$ cat config.mk
export PLATFORM = ihp-sg13g2
export DESIGN_NAME = conv_output_stage_flat
export DESIGN_NICKNAME = d
export VERILOG_FILES = /design/src/rtl/conv_output_stage_if.sv /design/src/rtl/conv_output_stage.sv /design/src/flat_wrapper.sv
export SDC_FILE = /design/constraint.sdc
export NUM_CORES = 1
export LEC_CHECK = 0
export ABC_AREA = 1
export BUFFER_PORTS_ARGS = -buffer_cell sg13g2_buf_2
export CORE_UTILIZATION = 35
export DETAILED_ROUTE_END_ITERATION = 6
export MAX_ROUTING_LAYER = Metal4
export PLACE_DENSITY = 0.6
export SYNTH_ARGS = -nofsm -noshare
export SYNTH_HDL_FRONTEND = slang
export SYNTH_SLANG_ARGS = --single-unit
$ cat constraint.sdc
create_clock -name clock -period 3.7 [get_ports clock]
set_clock_uncertainty 0.1 [all_clocks]
set_input_delay 0.555 -clock clock [delete_from_list [all_inputs] [get_ports clock]]
set_output_delay 0.555 -clock clock [all_outputs]
set_load 0.01 [all_outputs]
$ cat src/rtl/conv_output_stage_if.sv
// Bundles the pixel input strobe and data, the output FIFO handshake and the status signals of conv_output_stage.
// Handshake: the head entry moves only in a cycle where out_valid and out_ready are both high.
// out_data and out_last are stable and meaningful whenever out_valid is high.
// out_ready may change freely while out_valid is low.
interface conv_output_stage_if #(
  parameter int FIFO_DEPTH = 16
);
  localparam int CNT_W = $clog2(FIFO_DEPTH + 1);

  logic             in_valid;
  logic [31:0]      conv_in;
  logic [7:0]       out_data;
  logic             out_last;
  logic             out_valid;
  logic             out_ready;
  logic             overflow;
  logic [CNT_W-1:0] fifo_count;

  // The design side of the bus.
  modport slave (
    input  in_valid, conv_in, out_ready,
    output out_data, out_last, out_valid, overflow, fifo_count
  );

  // The producer and consumer side, as used by a testbench or by neighbouring blocks.
  modport master (
    output in_valid, conv_in, out_ready,
    input  out_data, out_last, out_valid, overflow, fifo_count
  );
endinterface

$ cat src/rtl/conv_output_stage.sv
// The output stage of the convolution layer.
// Delays the upstream pixel strobe to line up with the adder-tree result.
// Tracks the image position of each result and drops results whose window overlaps the border.
// Requantizes the kept results to unsigned 8 bits with rounding and saturation.
// Buffers the results in a show-ahead FIFO.
module conv_output_stage #(
  parameter int IMG_WIDTH    = 8,
  parameter int IMG_HEIGHT   = 8,
  parameter int KERNEL_W     = 3,
  parameter int KERNEL_H     = 3,
  parameter int PIPE_LATENCY = 4,
  parameter int SHIFT        = 8,
  parameter int FIFO_DEPTH   = 16
) (
  input logic clock,
  input logic reset,
  conv_output_stage_if.slave bus
);
  localparam int CW    = $clog2(IMG_WIDTH + 1);
  localparam int RW    = $clog2(IMG_HEIGHT + 1);
  localparam int AW    = $clog2(FIFO_DEPTH);
  localparam int CNT_W = $clog2(FIFO_DEPTH + 1);
  // The rounding constant is half an LSB of the shifted result, or zero when there is no shift.
  localparam logic signed [33:0] RND =
    (SHIFT == 0) ? 34'sd0 : (34'sd1 <<< ((SHIFT == 0) ? 0 : (SHIFT - 1)));

  // ---------------- strobe delay line ----------------
  logic [PIPE_LATENCY-1:0] tap_q, tap_d;
  logic                    tap_valid;

  // Shift the strobe one stage per cycle. The last stage coincides with the result on conv_in.
  always_comb begin
    tap_d    = tap_q;
    tap_d[0] = bus.in_valid;
    for (int i = 1; i < PIPE_LATENCY; i++) tap_d[i] = tap_q[i-1];
  end

  assign tap_valid = tap_q[PIPE_LATENCY-1];

  // ---------------- position tracking ----------------
  logic [CW-1:0] col_q, col_d;
  logic [RW-1:0] row_q, row_d;
  logic          keep, last;

  // Advance the column on every aligned result. Wrap it into the row counter, and wrap the row counter at the end of the frame.
  always_comb begin
    col_d = col_q;
    row_d = row_q;
    if (tap_valid) begin
      if (col_q == CW'(IMG_WIDTH - 1)) begin
        col_d = '0;
        if (row_q == RW'(IMG_HEIGHT - 1)) row_d = '0;
        else                              row_d = row_q + 1'b1;
      end else begin
        col_d = col_q + 1'b1;
      end
    end
  end

  assign keep = tap_valid && (col_q >= CW'(KERNEL_W - 1)) && (row_q >= RW'(KERNEL_H - 1));
  assign last = keep && (col_q == CW'(IMG_WIDTH - 1)) && (row_q == RW'(IMG_HEIGHT - 1));

  // ---------------- requantization ----------------
  logic signed [33:0] ext, sum, shr;
  logic [7:0]         q8;

  // Use 34-bit arithmetic so that adding the rounding constant to the most positive input cannot wrap.
  always_comb begin
    ext = {{2{bus.conv_in[31]}}, bus.conv_in};
    sum = ext + RND;
    shr = sum >>> SHIFT;
    if (shr[33])               q8 = 8'd0;
    else if (shr > 34'sd255)   q8 = 8'd255;
    else                       q8 = shr[7:0];
  end

  // ---------------- result register ----------------
  logic [7:0] data_q;
  logic       last_q, keep_q;

  // Register one result per cycle. The keep flag in this register is the FIFO write request.
  always_ff @(posedge clock or posedge reset) begin
    if (reset) begin
      data_q <= '0;
      last_q <= 1'b0;
      keep_q <= 1'b0;
      tap_q  <= '0;
      col_q  <= '0;
      row_q  <= '0;
    end else begin
      tap_q  <= tap_d;
      col_q  <= col_d;
      row_q  <= row_d;
      keep_q <= keep;
      last_q <= last;
      if (keep) data_q <= q8;
    end
  end

  // ---------------- output FIFO ----------------
  logic [8:0]       mem [FIFO_DEPTH];
  logic [AW-1:0]    wr_ptr_q, rd_ptr_q;
  logic [CNT_W-1:0] count_q;
  logic             overflow_q;
  logic             empty, full, rd, wr, drop;
  logic [8:0]       head;

  assign empty = (count_q == '0);
  assign full  = (count_q == CNT_W'(FIFO_DEPTH));
  assign rd    = !empty && bus.out_ready;
  // A write into a full FIFO still fits when the head leaves in the same cycle.
  assign wr    = keep_q && (!full || rd);
  assign drop  = keep_q && full && !rd;

  // Store the entries. The storage array needs no reset because the occupancy count qualifies every read.
  always_ff @(posedge clock) begin
    if (wr) mem[wr_ptr_q] <= {last_q, data_q};
  end

  // Update the pointers, the occupancy count and the sticky overflow flag.
  always_ff @(posedge clock or posedge reset) begin
    if (reset) begin
      wr_ptr_q   <= '0;
      rd_ptr_q   <= '0;
      count_q    <= '0;
      overflow_q <= 1'b0;
    end else begin
      if (wr) wr_ptr_q <= wr_ptr_q + 1'b1;
      if (rd) rd_ptr_q <= rd_ptr_q + 1'b1;
      if (wr && !rd)      count_q <= count_q + 1'b1;
      else if (!wr && rd) count_q <= count_q - 1'b1;
      if (drop) overflow_q <= 1'b1;
    end
  end

  assign head           = mem[rd_ptr_q];
  assign bus.out_valid  = !empty;
  assign bus.out_data   = empty ? 8'd0 : head[7:0];
  assign bus.out_last   = empty ? 1'b0 : head[8];
  assign bus.overflow   = overflow_q;
  assign bus.fifo_count = count_q;
endmodule

$ cat src/flat_wrapper.sv
// flat-port wrapper written by rule: the top's interface ports become plain ports
module conv_output_stage_flat 
#(
  parameter int IMG_WIDTH    = 8,
  parameter int IMG_HEIGHT   = 8,
  parameter int KERNEL_W     = 3,
  parameter int KERNEL_H     = 3,
  parameter int PIPE_LATENCY = 4,
  parameter int SHIFT        = 8,
  parameter int FIFO_DEPTH   = 16
)
  (clock, reset, bus_in_valid, bus_conv_in, bus_out_ready, bus_out_data, bus_out_last, bus_out_valid, bus_overflow, bus_fifo_count);
  conv_output_stage_if #(.FIFO_DEPTH(FIFO_DEPTH)) bus_i ();
  input logic clock;
  input logic reset;
  input wire logic [$bits(bus_i.in_valid)-1:0] bus_in_valid;
  input wire logic [$bits(bus_i.conv_in)-1:0] bus_conv_in;
  input wire logic [$bits(bus_i.out_ready)-1:0] bus_out_ready;
  output wire logic [$bits(bus_i.out_data)-1:0] bus_out_data;
  output wire logic [$bits(bus_i.out_last)-1:0] bus_out_last;
  output wire logic [$bits(bus_i.out_valid)-1:0] bus_out_valid;
  output wire logic [$bits(bus_i.overflow)-1:0] bus_overflow;
  output wire logic [$bits(bus_i.fifo_count)-1:0] bus_fifo_count;
  assign bus_i.in_valid = bus_in_valid;
  assign bus_i.conv_in = bus_conv_in;
  assign bus_i.out_ready = bus_out_ready;
  assign bus_out_data = bus_i.out_data;
  assign bus_out_last = bus_i.out_last;
  assign bus_out_valid = bus_i.out_valid;
  assign bus_overflow = bus_i.overflow;
  assign bus_fifo_count = bus_i.fifo_count;
  conv_output_stage #(.IMG_WIDTH(IMG_WIDTH), .IMG_HEIGHT(IMG_HEIGHT), .KERNEL_W(KERNEL_W), .KERNEL_H(KERNEL_H), .PIPE_LATENCY(PIPE_LATENCY), .SHIFT(SHIFT), .FIFO_DEPTH(FIFO_DEPTH)) u_core (.clock(clock), .reset(reset), .bus(bus_i));
endmodule
-- Word-level counts from Yosys, hierarchy flattened
Memory sizes are Yosys's and may differ from the RTL's.
Index checks and enable logic that the tools add are counted.
- register bits: 36
- memory bits (writable): 144
- output and inout port bits: 16
- logic and storage cells: 52
- memories: 1
- add/subtract/negate cells: 7
- magnitude comparators: 3
- eq/ne operators: 3
- mux-type cells: 10
- reduce and logical (&&, ||, !) cells: 18
- memory list (name ; depth ; width ; rd ports ; clocked after Yosys merged registers in ; wr ports ; RTL line ; text):
    u_core.mem ; 16 ; 9 ; 1 ; 0 ; 1 ; conv_output_stage.sv:101 ; logic [8:0] mem [FIFO_DEPTH];
- operator list (cell ; number):
    adder 32 x 9 -> 33 bit (second input constant) ; 1
    greater-than comparator 25 x 9 -> 1 bit (second input constant) ; 1
    two-way mux 8 bit ; 3
    adder 4 x 1 -> 4 bit (second input constant) ; 4
    logical AND 1 bit ; 10
    two-way mux 5 bit ; 2
    == test 4 x 3 -> 1 bit (second input constant) ; 2
    >= comparator 4 x 2 -> 1 bit (second input constant) ; 2
    two-way mux 4 bit ; 2
    adder 5 x 1 -> 5 bit (second input constant) ; 1
    == test 5 bit (second input constant) ; 1
    logical NOT 5 bit ; 1
    subtractor 5 x 1 -> 5 bit (second input constant) ; 1
    logical NOT 1 bit ; 4
    two-way mux 1 bit ; 3
    AND reduction 2 bit ; 1
    nonzero test 2 bit ; 1
    logical OR 1 bit ; 1

-- Logic depth before layout (Yosys ltp)
Gate-level depths: netlist of run 1.
- depth in word-level cells: 9
- gate-level depth with buffers: 15

-- Worst setup path before layout of run 1
Ideal clock, no wire load.
- kind: in2reg
- from: input port bus_conv_in[10]
- to: register u_core.data_q[0]
- data arrival time: 1.539 ns
- required time: 3.481 ns
- path slack: 1.942 ns
- stages on the path: 12
- buffers on the path: 1
- cell sequence: inv_1 -> nor3_2 -> nand3_1 -> nor3_2 -> nand3_1 -> nand2_1 -> nand3_1 -> nor2b_2 -> buf_4 -> nand3_1 -> nand2_1 -> nand2_2
- word-level cells in the longest chain between the ends: 4
- ends and longest elaborated chain (element ; RTL line ; text):
    from (decl) ; flat_wrapper.sv:17 ; input wire logic [$bits(bus_i.conv_in)-1:0] bus_conv_in;
    adder 32 x 9 -> 33 bit (*) ; conv_output_stage.sv:70 ; sum = ext + RND;
    greater-than comparator 25 x 9 -> 1 bit ; conv_output_stage.sv:73 ; else if (shr > 34'sd255) q8 = 8'd255;
    two-way mux 8 bit ; conv_output_stage.sv:73 ;
    two-way mux 8 bit (*) ; conv_output_stage.sv:72 ; if (shr[33]) q8 = 8'd0;
    to (signal assigned) ; conv_output_stage.sv:96 ; if (keep) data_q <= q8;
    to (decl) ; conv_output_stage.sv:78 ; logic [7:0] data_q;
Every way passes the cells marked *; elsewhere a longest branch is shown, timed or not.
A chain may end at the register's enable or synchronous reset.

-- Final worst setup path of run 1
- from: register u_core.rd_ptr_q[1]
- to: output port bus_out_data[2]
- word-level cells in the longest chain between the ends: 2
- ends and longest elaborated chain (element ; RTL line ; text):
    from (decl) ; conv_output_stage.sv:102 ; logic [AW-1:0] wr_ptr_q, rd_ptr_q;
    from (signal assigned) ; conv_output_stage.sv:129 ; if (rd) rd_ptr_q <= rd_ptr_q + 1'b1;
    memory read (16 x 9 bit) ; n/a ;
    two-way mux 8 bit ; conv_output_stage.sv:138 ; assign bus.out_data = empty ? 8'd0 : head[7:0];
    to (decl) ; flat_wrapper.sv:19 ; output wire logic [$bits(bus_i.out_data)-1:0] bus_out_data;
No other way between the ends.

==> metrics.txt, run 1 <==
placeable core region=44,100 µm²; pin count of the biggest net entering global routing=17; sequential element share of the synthesized area=0.558; Antenna Diode Count=0; largest cells by area after synthesis=dfrbpq_1, nand2_1, o21ai_1; placer's final routability congestion estimate=0.632; final setup TNS=0 ps; crit path kind=flip-flop to output pin; power per unit of standard cell area=around 370 nW/µm²; Peak VDD IR=0.0194 V; setup-violating endpoint count in the final report=0; Syn-to-layout area delta=19.7%; top-area cell type share of the netlist area=0.558; total of hold buffers inserted after clock tree synthesis=0; Residual DRC=0; H-tree level count=5; number of distinct library cells after synthesis=27; Max Cap Viol=0; run status=complete, but fails checks; layout cell share with drive strength beyond 1=0.0916; Crit path required time=3040 ps; Finished Layout Cells=roughly 1,300; Final Net Count=approximately 1,300; first-pass GRT wire length=46,100 µm; Die Outline Area=approximately 61,000 µm²; clock tree buffer depth=3; area share of xor/xnor cells in the synthesized design=0.0174; hold violation total from the final report=0; simple-gate share of the synthesized area=0.255; Cells after DPL=~1,200; number of pins with negative max-slew slack in the final report=0; dominant combinational cell family by area after synthesis=simple AND/OR/NAND/NOR gates; Inserted Clock Buffers=just under 50; Gate Count Post-Synth=around 1,000; antenna violations before repair=0; share of the synthesized area in compound gates (AO/OA/AOI/OAI)=0.117; clock transition at the registers of the reported paths=about 30 ps; CP startpoint kind=flip-flop; number of cells on the worst hold path=0; highest net fanout along the worst path=8; total number of yosys warnings=1; share of cell area taken by muxes after synthesis=0; Crit Reg-Reg Endpoint=u_core.mem[9][5]; cell at the root of the clock tree=buf_8; final non-filler cell area=between 15,000 and 20,000 µm²; 1st-iter DRT viols=slightly above 300; placed inst area=roughly 17,000 µm²; failing checks=max-fanout violations; overall routed net length=29,400 µm; PortBufs=44; vias in the first global route=around 7,300; Tcrit/Tclk final=0.720; FF-to-FF path depth=12; worst-case register-to-register setup slack=1800 ps; number of rows in the core area=between 50 and 60; Critical R2R Launch=u_core.bus.fifo_count[2]; kind of capture point of the worst setup path=output pin; sum of net half-perimeters after detailed placement=between 20,000 and 25,000 µm; Die Ht=between 200 and 250 µm; top-level port count=52; clock sinks=between 150 and 200; startpoint of the most critical hold path=u_core.tap_q[2]; worst hold path type=flip-flop to flip-flop; highest attainable clock frequency=around 380 MHz; post-synthesis instance area=approximately 16,000 µm²; number of max-fanout violations in the final report=1; Vias=between 7,000 and 8,000; TritonRoute pass-1 iters=5; Critical Path Start=u_core.rd_ptr_q[1]; CTS tree=done; routed via count divided by cell count=roughly 5.6; final critical delay including setup and external delays=2660 ps; worst-case hold slack=92.2 ps; number of well taps=0; Wirelength per Cell=~23 µm; worst slew pin tran=388 ps; setup repair after global routing missed its margin=false; Worst setup endpoint=bus_out_data[2]; Antenna Nets Post-Route=0; cts repair resizes=0; overall fraction of global-route tracks in use=0.0896; Initial Util=0.359; Arr. time, crit path=roughly 2000 ps; horizontal extent of the die=between 200 and 250 µm; clock insertion delay at the later pin of the skew report=380 ps; normalized max-slew margin=0.845; Setup Buffers After CTS=0; largest area contributor in the synthesized netlist=dfrbpq_1; #FFs+latches synth=180; post-synthesis area per instance=around 16 µm²; Remaining Overflow, GRT=0; Leakage=1660 nW
cell usage in the layout (no fill, tap or decap), types with 13 or more instances in the layout:
cell	netlist	final
nand2_1	236	236
dfrbpq_1	180	180
o21ai_1	150	150
tiehi	1	144
nand3_1	112	112
buf_1	49	90
nand2b_1	74	74
inv_1	49	61
buf_2	11	44
a21oi_1	39	39
buf_8	0	33
nor2_1	22	22
xnor2_1	17	17
buf_16	0	16
nor3_1	13	13
nand2_2	13	13
flip-flops by register name (all words and copies together), names as in the netlist:
register,cells
u_core.row_q,4
u_core.col_q,4
u_core.data_q,8
u_core.keep_q,1
u_core.last_q,1
u_core.bus.fifo_count,5
u_core.wr_ptr_q,4
u_core.mem,144
u_core.tap_q,4
u_core.rd_ptr_q,4
u_core.bus.overflow,1
how the worst min path moves through the flow:
stage,end,slack [ps]
after floorplan,u_core.tap_q[1],80
after global placement,u_core.tap_q[3],80
after detailed placement,u_core.tap_q[3],90
after CTS,u_core.tap_q[3],90
after global routing,u_core.tap_q[2],100
final,u_core.tap_q[3],90
synthesized netlist by cell type, drive strengths merged:
master / n
xnor2: 17
nand2: 249
tiehi: 1
o21ai: 150
nand2b: 74
nor2: 23
and3: 2
nor3: 18
dfrbpq: 180
nand3b: 1
a21oi: 41
nand3: 112
nand4: 3
inv: 51
or4: 1
a22oi: 10
buf: 66
xor2: 2
nor2b: 4
worst max-delay path, cell delays in order, from the launching register on:
cell      delay [ps]
dfrbpq_1         190
inv_1            130
nor2_1           270
buf_1            230
buf_1            220
a21oi_1          110
nand3_1           80
nand3_1          110
a21oi_1          160
buf_2            130
layer usage:
metal,part of all wire,vias up,wire (µm),track usage
Metal1,-,3850,-,-
Metal4,0.039,0,1150,0.00369
Metal3,0.45,109,13300,0.106
Metal2,0.51,3227,14900,0.154
Metal5,0,-,0,-
through the flow:
stage	setup WS [ps]	power [mW]	utilization
finish	1040	7.06	0.429
global route	883	7.43	0.429
CTS	1050	7.10	0.429
detailed placement	1450	5.17	0.394
global placement	1470	5.15	0.394
floorplan	1940	4.52	-
report_power, final:
part | switching (mW) | internal, mW
Clock | 0.621 | 1.29
Combinational | 1.12 | 0.591
Sequential | 0.166 | 3.26
Total | 1.91 | 5.14
kinds of logic after synthesis:
group / Yosys count
AO/OA/AOI/OAI: 201
XOR/XNOR: 19
buffers and inverters: 117
flip-flops: 180
other: 1
AND/OR/NAND/NOR: 487
cell type report:
| type | count | area, µm² |
|---|---|---|
| multi-input combinational | 707 | 6170 |
| inverter | 51 | 281 |
| timing repair buffer | 134 | 1050 |
| clock buffer | 49 | 1500 |
| fill | 2699 | 25200 |
| clock inverter | 12 | 65.3 |
| sequential | 180 | 8820 |
| tie | 144 | 1050 |
No activity file was read; power rests on OpenSTA's default activity.
==> run 2, diff against run 1 <==
- clock period: 3.7 -> 2.6 ns (I/O delays scaled with it)
==> run 2 against run 1 <==
Power rose by 42%. Register-to-register slack worse by 1000 ps. Setup slack got worse by 800 ps. The run still ends with max-fanout violations unresolved. Largest cell class unchanged. Core utilization is essentially flat. Via count shrank 2.1%. Global-route usage about the same. Wire length increased by 0.70%. Highest routed layer unchanged.
==> metrics.txt, run 2 (synthesis gave the netlist of run 1 again) <==
run status=complete, but fails checks; failing checks=max-fanout violations; Setup Buffers After CTS=0; final setup TNS=0 ps; total power of the final layout=approximately 10 mW; proportion of power drawn by combinational gates=0.241; Inserted Clock Buffers=slightly below 50; Residual DRC=0; commonest cells after routing, fill and taps aside=nand2_1, dfrbpq_1, o21ai_1; Tcrit/Tclk final=0.909; vias in the first global route=7,178; top-level port count=52; crit path kind=flip-flop to output pin; Max Cap Viol=0; placer's final routability congestion estimate=0.642; power per unit of standard cell area=roughly 530 nW/µm²; Antenna Nets Post-Route=0; number of well taps=0; horizontal extent of the die=~250 µm; final non-filler cell area=about 19,000 µm²; sequential share of power=0.487; number of rows in the core area=between 50 and 60; kind of capture point of the worst setup path=output pin; normalized max-slew margin=0.861; post-route core utilization=0.430; PortBufs=44; slowest CP cell=dfrbpq_1; H-tree level count=5; Initial Util=0.359; clock insertion delay at the later pin of the skew report=370 ps; switching power as a share of total power=0.270; number of pins with negative max-slew slack in the final report=0; number of max-fanout violations in the final report=1; max FFs per register=between 100 and 150; Final Net Count=between 1,000 and 1,500; Antenna Diode Count=0; FILL cells=~2,700; setup repair after global routing missed its margin=false; buffer and inverter count on the worst path=4; Worst Slack Setup Final=235 ps; TritonRoute pass-1 iters=4; overall fraction of global-route tracks in use=0.0896; Wirelength per Cell=around 23 µm; cell family with most CP delay=buffers and inverters; clock sinks=180; most flop-heavy register=u_core.mem; first-pass GRT wire length=46,100 µm; Die Outline Area=61,300 µm²; CP startpoint kind=flip-flop; highest attainable clock frequency=roughly 420 MHz; Cells after DPL=between 1,000 and 1,500; switching power=about 2.7 mW; Internal Power=approximately 7.3 mW; Arr. time, crit path=~1900 ps; Crit path required time=~2100 ps; Die Ht=approximately 250 µm; cell at the root of the clock tree=buf_8; list of cells traversed by the critical path=nand2_1, inv_1, buf_1, buf_1, a22oi_1, nand3_1, nand3_1, a21oi_1, buf_2; placed inst area=about 17,000 µm²; clock tree buffer depth=3; hold violation total from the final report=0; Peak VDD IR=around 0.020 V; 1st-iter DRT viols=between 200 and 300; final critical delay including setup and external delays=approximately 2400 ps; pin count of the biggest net entering global routing=17; most common library cell in the layout ignoring fill and taps=nand2_1; clock transition at the registers of the reported paths=approximately 30 ps; antenna violations before repair=0; worst hold path type=flip-flop to flip-flop; placeable core region=about 44,000 µm²; delay of the slowest cell on the worst path=just under 300 ps; worst slew pin tran=~350 ps; sum of net half-perimeters after detailed placement=between 20,000 and 25,000 µm; Vias=~7,000; setup-violating endpoint count in the final report=0; Syn-to-layout area delta=19.8%; Post-Place Setup Slack=551 ps; layout cell share with drive strength beyond 1=0.0940; CTS tree=done; routed via count divided by cell count=5.51; share of total power in the clock network=0.271; highest net fanout along the worst path=8; overall routed net length=29,600 µm; Finished Layout Cells=between 1,000 and 1,500; Remaining Overflow, GRT=0; Leakage=between 1500 and 2000 nW; worst-case hold slack=about 95 ps
## run 2: cell count changes in the layout (fill, tap and decap cells not counted)
cell,change
nor2_1,-1
inv_1,-1
inv_2,+1
buf_4,+1
buf_1,-2
dlygate4sd3_1,+1
nor2_2,+1
## run 2: final timing paths
kind                                               start                 end  slack, ps  cells past startpoint
worst min register to register           u_core.tap_q[0]     u_core.tap_q[1]         90                      0
worst max register to register  u_core.bus.fifo_count[2]    u_core.mem[1][0]        780                     11
max in group asynchronous                          reset  u_core.wr_ptr_q[2]       1650                      4
min in group asynchronous                          reset     u_core.tap_q[0]        180                      2
worst min-delay path                     u_core.tap_q[0]     u_core.tap_q[1]         90                      0
worst max-delay path                  u_core.rd_ptr_q[0]     bus_out_data[0]        240                      9
## run 2: timing repair
action / 4_1_cts / 5_1_grt
hold buffers: 1 / 0
resized for setup: 0 / 2
hold endpoints to repair: 1 / 0
setup endpoints to repair: 0 / 4
## run 2: per-layer routing
| metal | vias to the layer above | track usage | wire length [µm] |
|---|---|---|---|
| Metal2 | 3100 | 0.152 | 15400 |
| Metal3 | 86 | 0.109 | 13300 |
| Metal5 | - | - | 0 |
| Metal1 | 3847 | - | - |
| Metal4 | 0 | 0.00213 | 826 |
## run 2: power by group through the flow
stage	sequential, mW	clock [mW]	combinational (mW)
floorplan	4.84	0	1.58
detailed placement	4.93	0	2.44
global route	4.94	2.87	2.76
finish	4.89	2.72	2.42
global placement	4.91	0	2.41
CTS	4.89	2.75	2.45
## run 2: worst reg2reg max path, stage delays in order, from the launching register on
cell and delay [ps]:
dfrbpq_1 210, inv_2 50, nand2_1 60, nor3_2 50, nand2_1 50, nand2_2 100
inv_1 120, nand2_1 150, nor2_1 210, nand2_1 290, buf_1 200, o21ai_1 110
## run 2: area by class of cell
type                    count  area [µm²]  share of cell area
clock buffers              49        1500              0.0794
clock inverters            12        65.3             0.00345
tie cells                 144        1050              0.0551
repair buffers            134        1070              0.0564
multi-input cells         707        6170               0.325
inverters                  51         283              0.0149
flip-flops and latches    180        8820               0.465
==> run 3, diff against run 2 <==
- CTS_BUF_LIST: not set -> sg13g2_buf_16
==> run 3 against run 2 <==
The flow still finishes with violations (max-fanout violations). First-iteration DRC count up 8.4%. Clock power up 39%. Setup slack gained 54 ps. Sequential cell count is the same. Non-clock buffer count decreased by 1. Fmax increased by 2.3%.
==> metrics.txt, run 3 (synthesis gave the netlist of run 1 again) <==
run status=complete, but fails checks; failing checks=max-fanout violations; Crit path required time=between 2000 and 2500 ps; pin count of the biggest net entering global routing=17; Max Cap Viol=0; overall routed net length=29,800 µm; power per unit of standard cell area=between 500 and 600 nW/µm²; Antenna Nets Post-Route=0; final critical delay including setup and external delays=roughly 2300 ps; Initial Util=0.359; Vias=roughly 7,100; FILL cells=2,633; Metal2 Track Usage GR=0.155; worst slew pin tran=approximately 350 ps; layout cell share with drive strength beyond 1=0.0925; kind of capture point of the worst setup path=output pin; Setup Buffers After CTS=0; CP dominant cell by count=nand3_1; placeable core region=roughly 44,000 µm²; most flop-heavy register=u_core.mem; highest net fanout along the worst path=8; hold violation total from the final report=0; PortBufs=44; Metal3 capacity usage during global routing=0.109; clock sinks=between 150 and 200; list of cells traversed by the critical path=buf_1, inv_1, buf_1, nand2b_1, nand3_1, nand3_1, nand3_1, a21oi_1, buf_2; overall fraction of global-route tracks in use=0.0905; Antenna Diode Count=0; commonest cells after routing, fill and taps aside=nand2_1, dfrbpq_1, o21ai_1; Metal4 demand-to-capacity share in global routing=0.00184; global route hottest layer=Metal2; buffer and inverter count on the worst path=4; Leakage=~1600 nW; Arr. time, crit path=~1800 ps; antenna violations before repair=0; Remaining Overflow, GRT=0; most common library cell in the layout ignoring fill and taps=nand2_1; CTS tree=done; Finished Layout Cells=~1,300; clock tree buffer depth=3; Tcrit/Tclk final=0.889; cts repair resizes=0; setup repair after global routing missed its margin=false; cell family with most CP delay=buffers and inverters; Peak VDD IR=0.0108 V; number of pins with negative max-slew slack in the final report=0; CP startpoint kind=flip-flop; setup-violating endpoint count in the final report=0; H-tree level count=5; delay of the slowest cell on the worst path=roughly 270 ps; highest attainable clock frequency=approximately 430 MHz; total power of the final layout=about 11 mW; Die Ht=248 µm; horizontal extent of the die=approximately 250 µm; slowest CP cell=dfrbpq_1; Wirelength per Cell=23.3 µm; 1st-iter DRT viols=309; number of max-fanout violations in the final report=1; Die Outline Area=around 61,000 µm²; clock transition at the registers of the reported paths=around 20 ps; worst hold path type=flip-flop to flip-flop; Residual DRC=0; top-level port count=52; max FFs per register=144; worst-case hold slack=a little over 90 ps; cell at the root of the clock tree=buf_16; routed via count divided by cell count=roughly 5.5; Syn-to-layout area delta=24.3%; Final Net Count=~1,300; number of rows in the core area=55; number of well taps=0; vias in the first global route=around 7,200; TritonRoute pass-1 iters=5; Cells after DPL=~1,200; final setup TNS=0 ps; crit path kind=flip-flop to output pin; normalized max-slew margin=0.861; sum of net half-perimeters after detailed placement=about 22,000 µm; placer's final routability congestion estimate=0.642; Inserted Clock Buffers=about 50; clock insertion delay at the later pin of the skew report=around 290 ps; first-pass GRT wire length=between 40,000 and 50,000 µm; total of hold buffers inserted after clock tree synthesis=0
## run 3: cell types whose count changed in the layout (fill, tap and decap cells not counted), sizes merged
cell	change
dlygate4sd3	-1
## run 3: report_power, final
group	total [mW]	internal (mW)	switching [mW]
Sequential	4.90	4.65	0.248
Combinational	2.41	0.839	1.57
Clock	3.78	2.74	1.03
## run 3: layer usage
layer	wire length, µm	vias up
Metal1	-	3853
Metal2	15300	3112
Metal3	13300	115
Metal4	1220	0
Metal5	0	-
## run 3: layout make-up
| type | instances | area, µm² | share of cell area |
|---|---|---|---|
| sequential | 180 | 8820 | 0.449 |
| multi-input combinational | 707 | 6170 | 0.314 |
| clock buffer | 49 | 2220 | 0.113 |
| timing repair buffer | 133 | 1050 | 0.0536 |
| tie | 144 | 1050 | 0.0532 |
| inverter | 51 | 281 | 0.0143 |
| clock inverter | 12 | 65.3 | 0.00332 |
## run 3: worst paths after layout
kind	from	endpoint	slack, ps	cells past startpoint
worst max-delay path	u_core.rd_ptr_q[0]	bus_out_data[0]	290	9
worst min-delay path	u_core.tap_q[1]	u_core.tap_q[2]	90	0
worst max register to register	u_core.bus.fifo_count[2]	u_core.mem[1][0]	780	11
worst min register to register	u_core.tap_q[1]	u_core.tap_q[2]	90	0
max in group asynchronous	reset	u_core.bus.fifo_count[3]	1560	4
min in group asynchronous	reset	u_core.tap_q[0]	270	2
## run 3: per-stage QoR
stage / setup WS, ps / instance area [µm²] / util
after floorplan: 1010 / 16900 / -
after global placement: 555 / 17400 / 0.394
after detailed placement: 551 / 17400 / 0.394
after CTS: 234 / 19700 / 0.445
after global routing: 82.4 / 19700 / 0.445
final: 289 / 19700 / 0.445
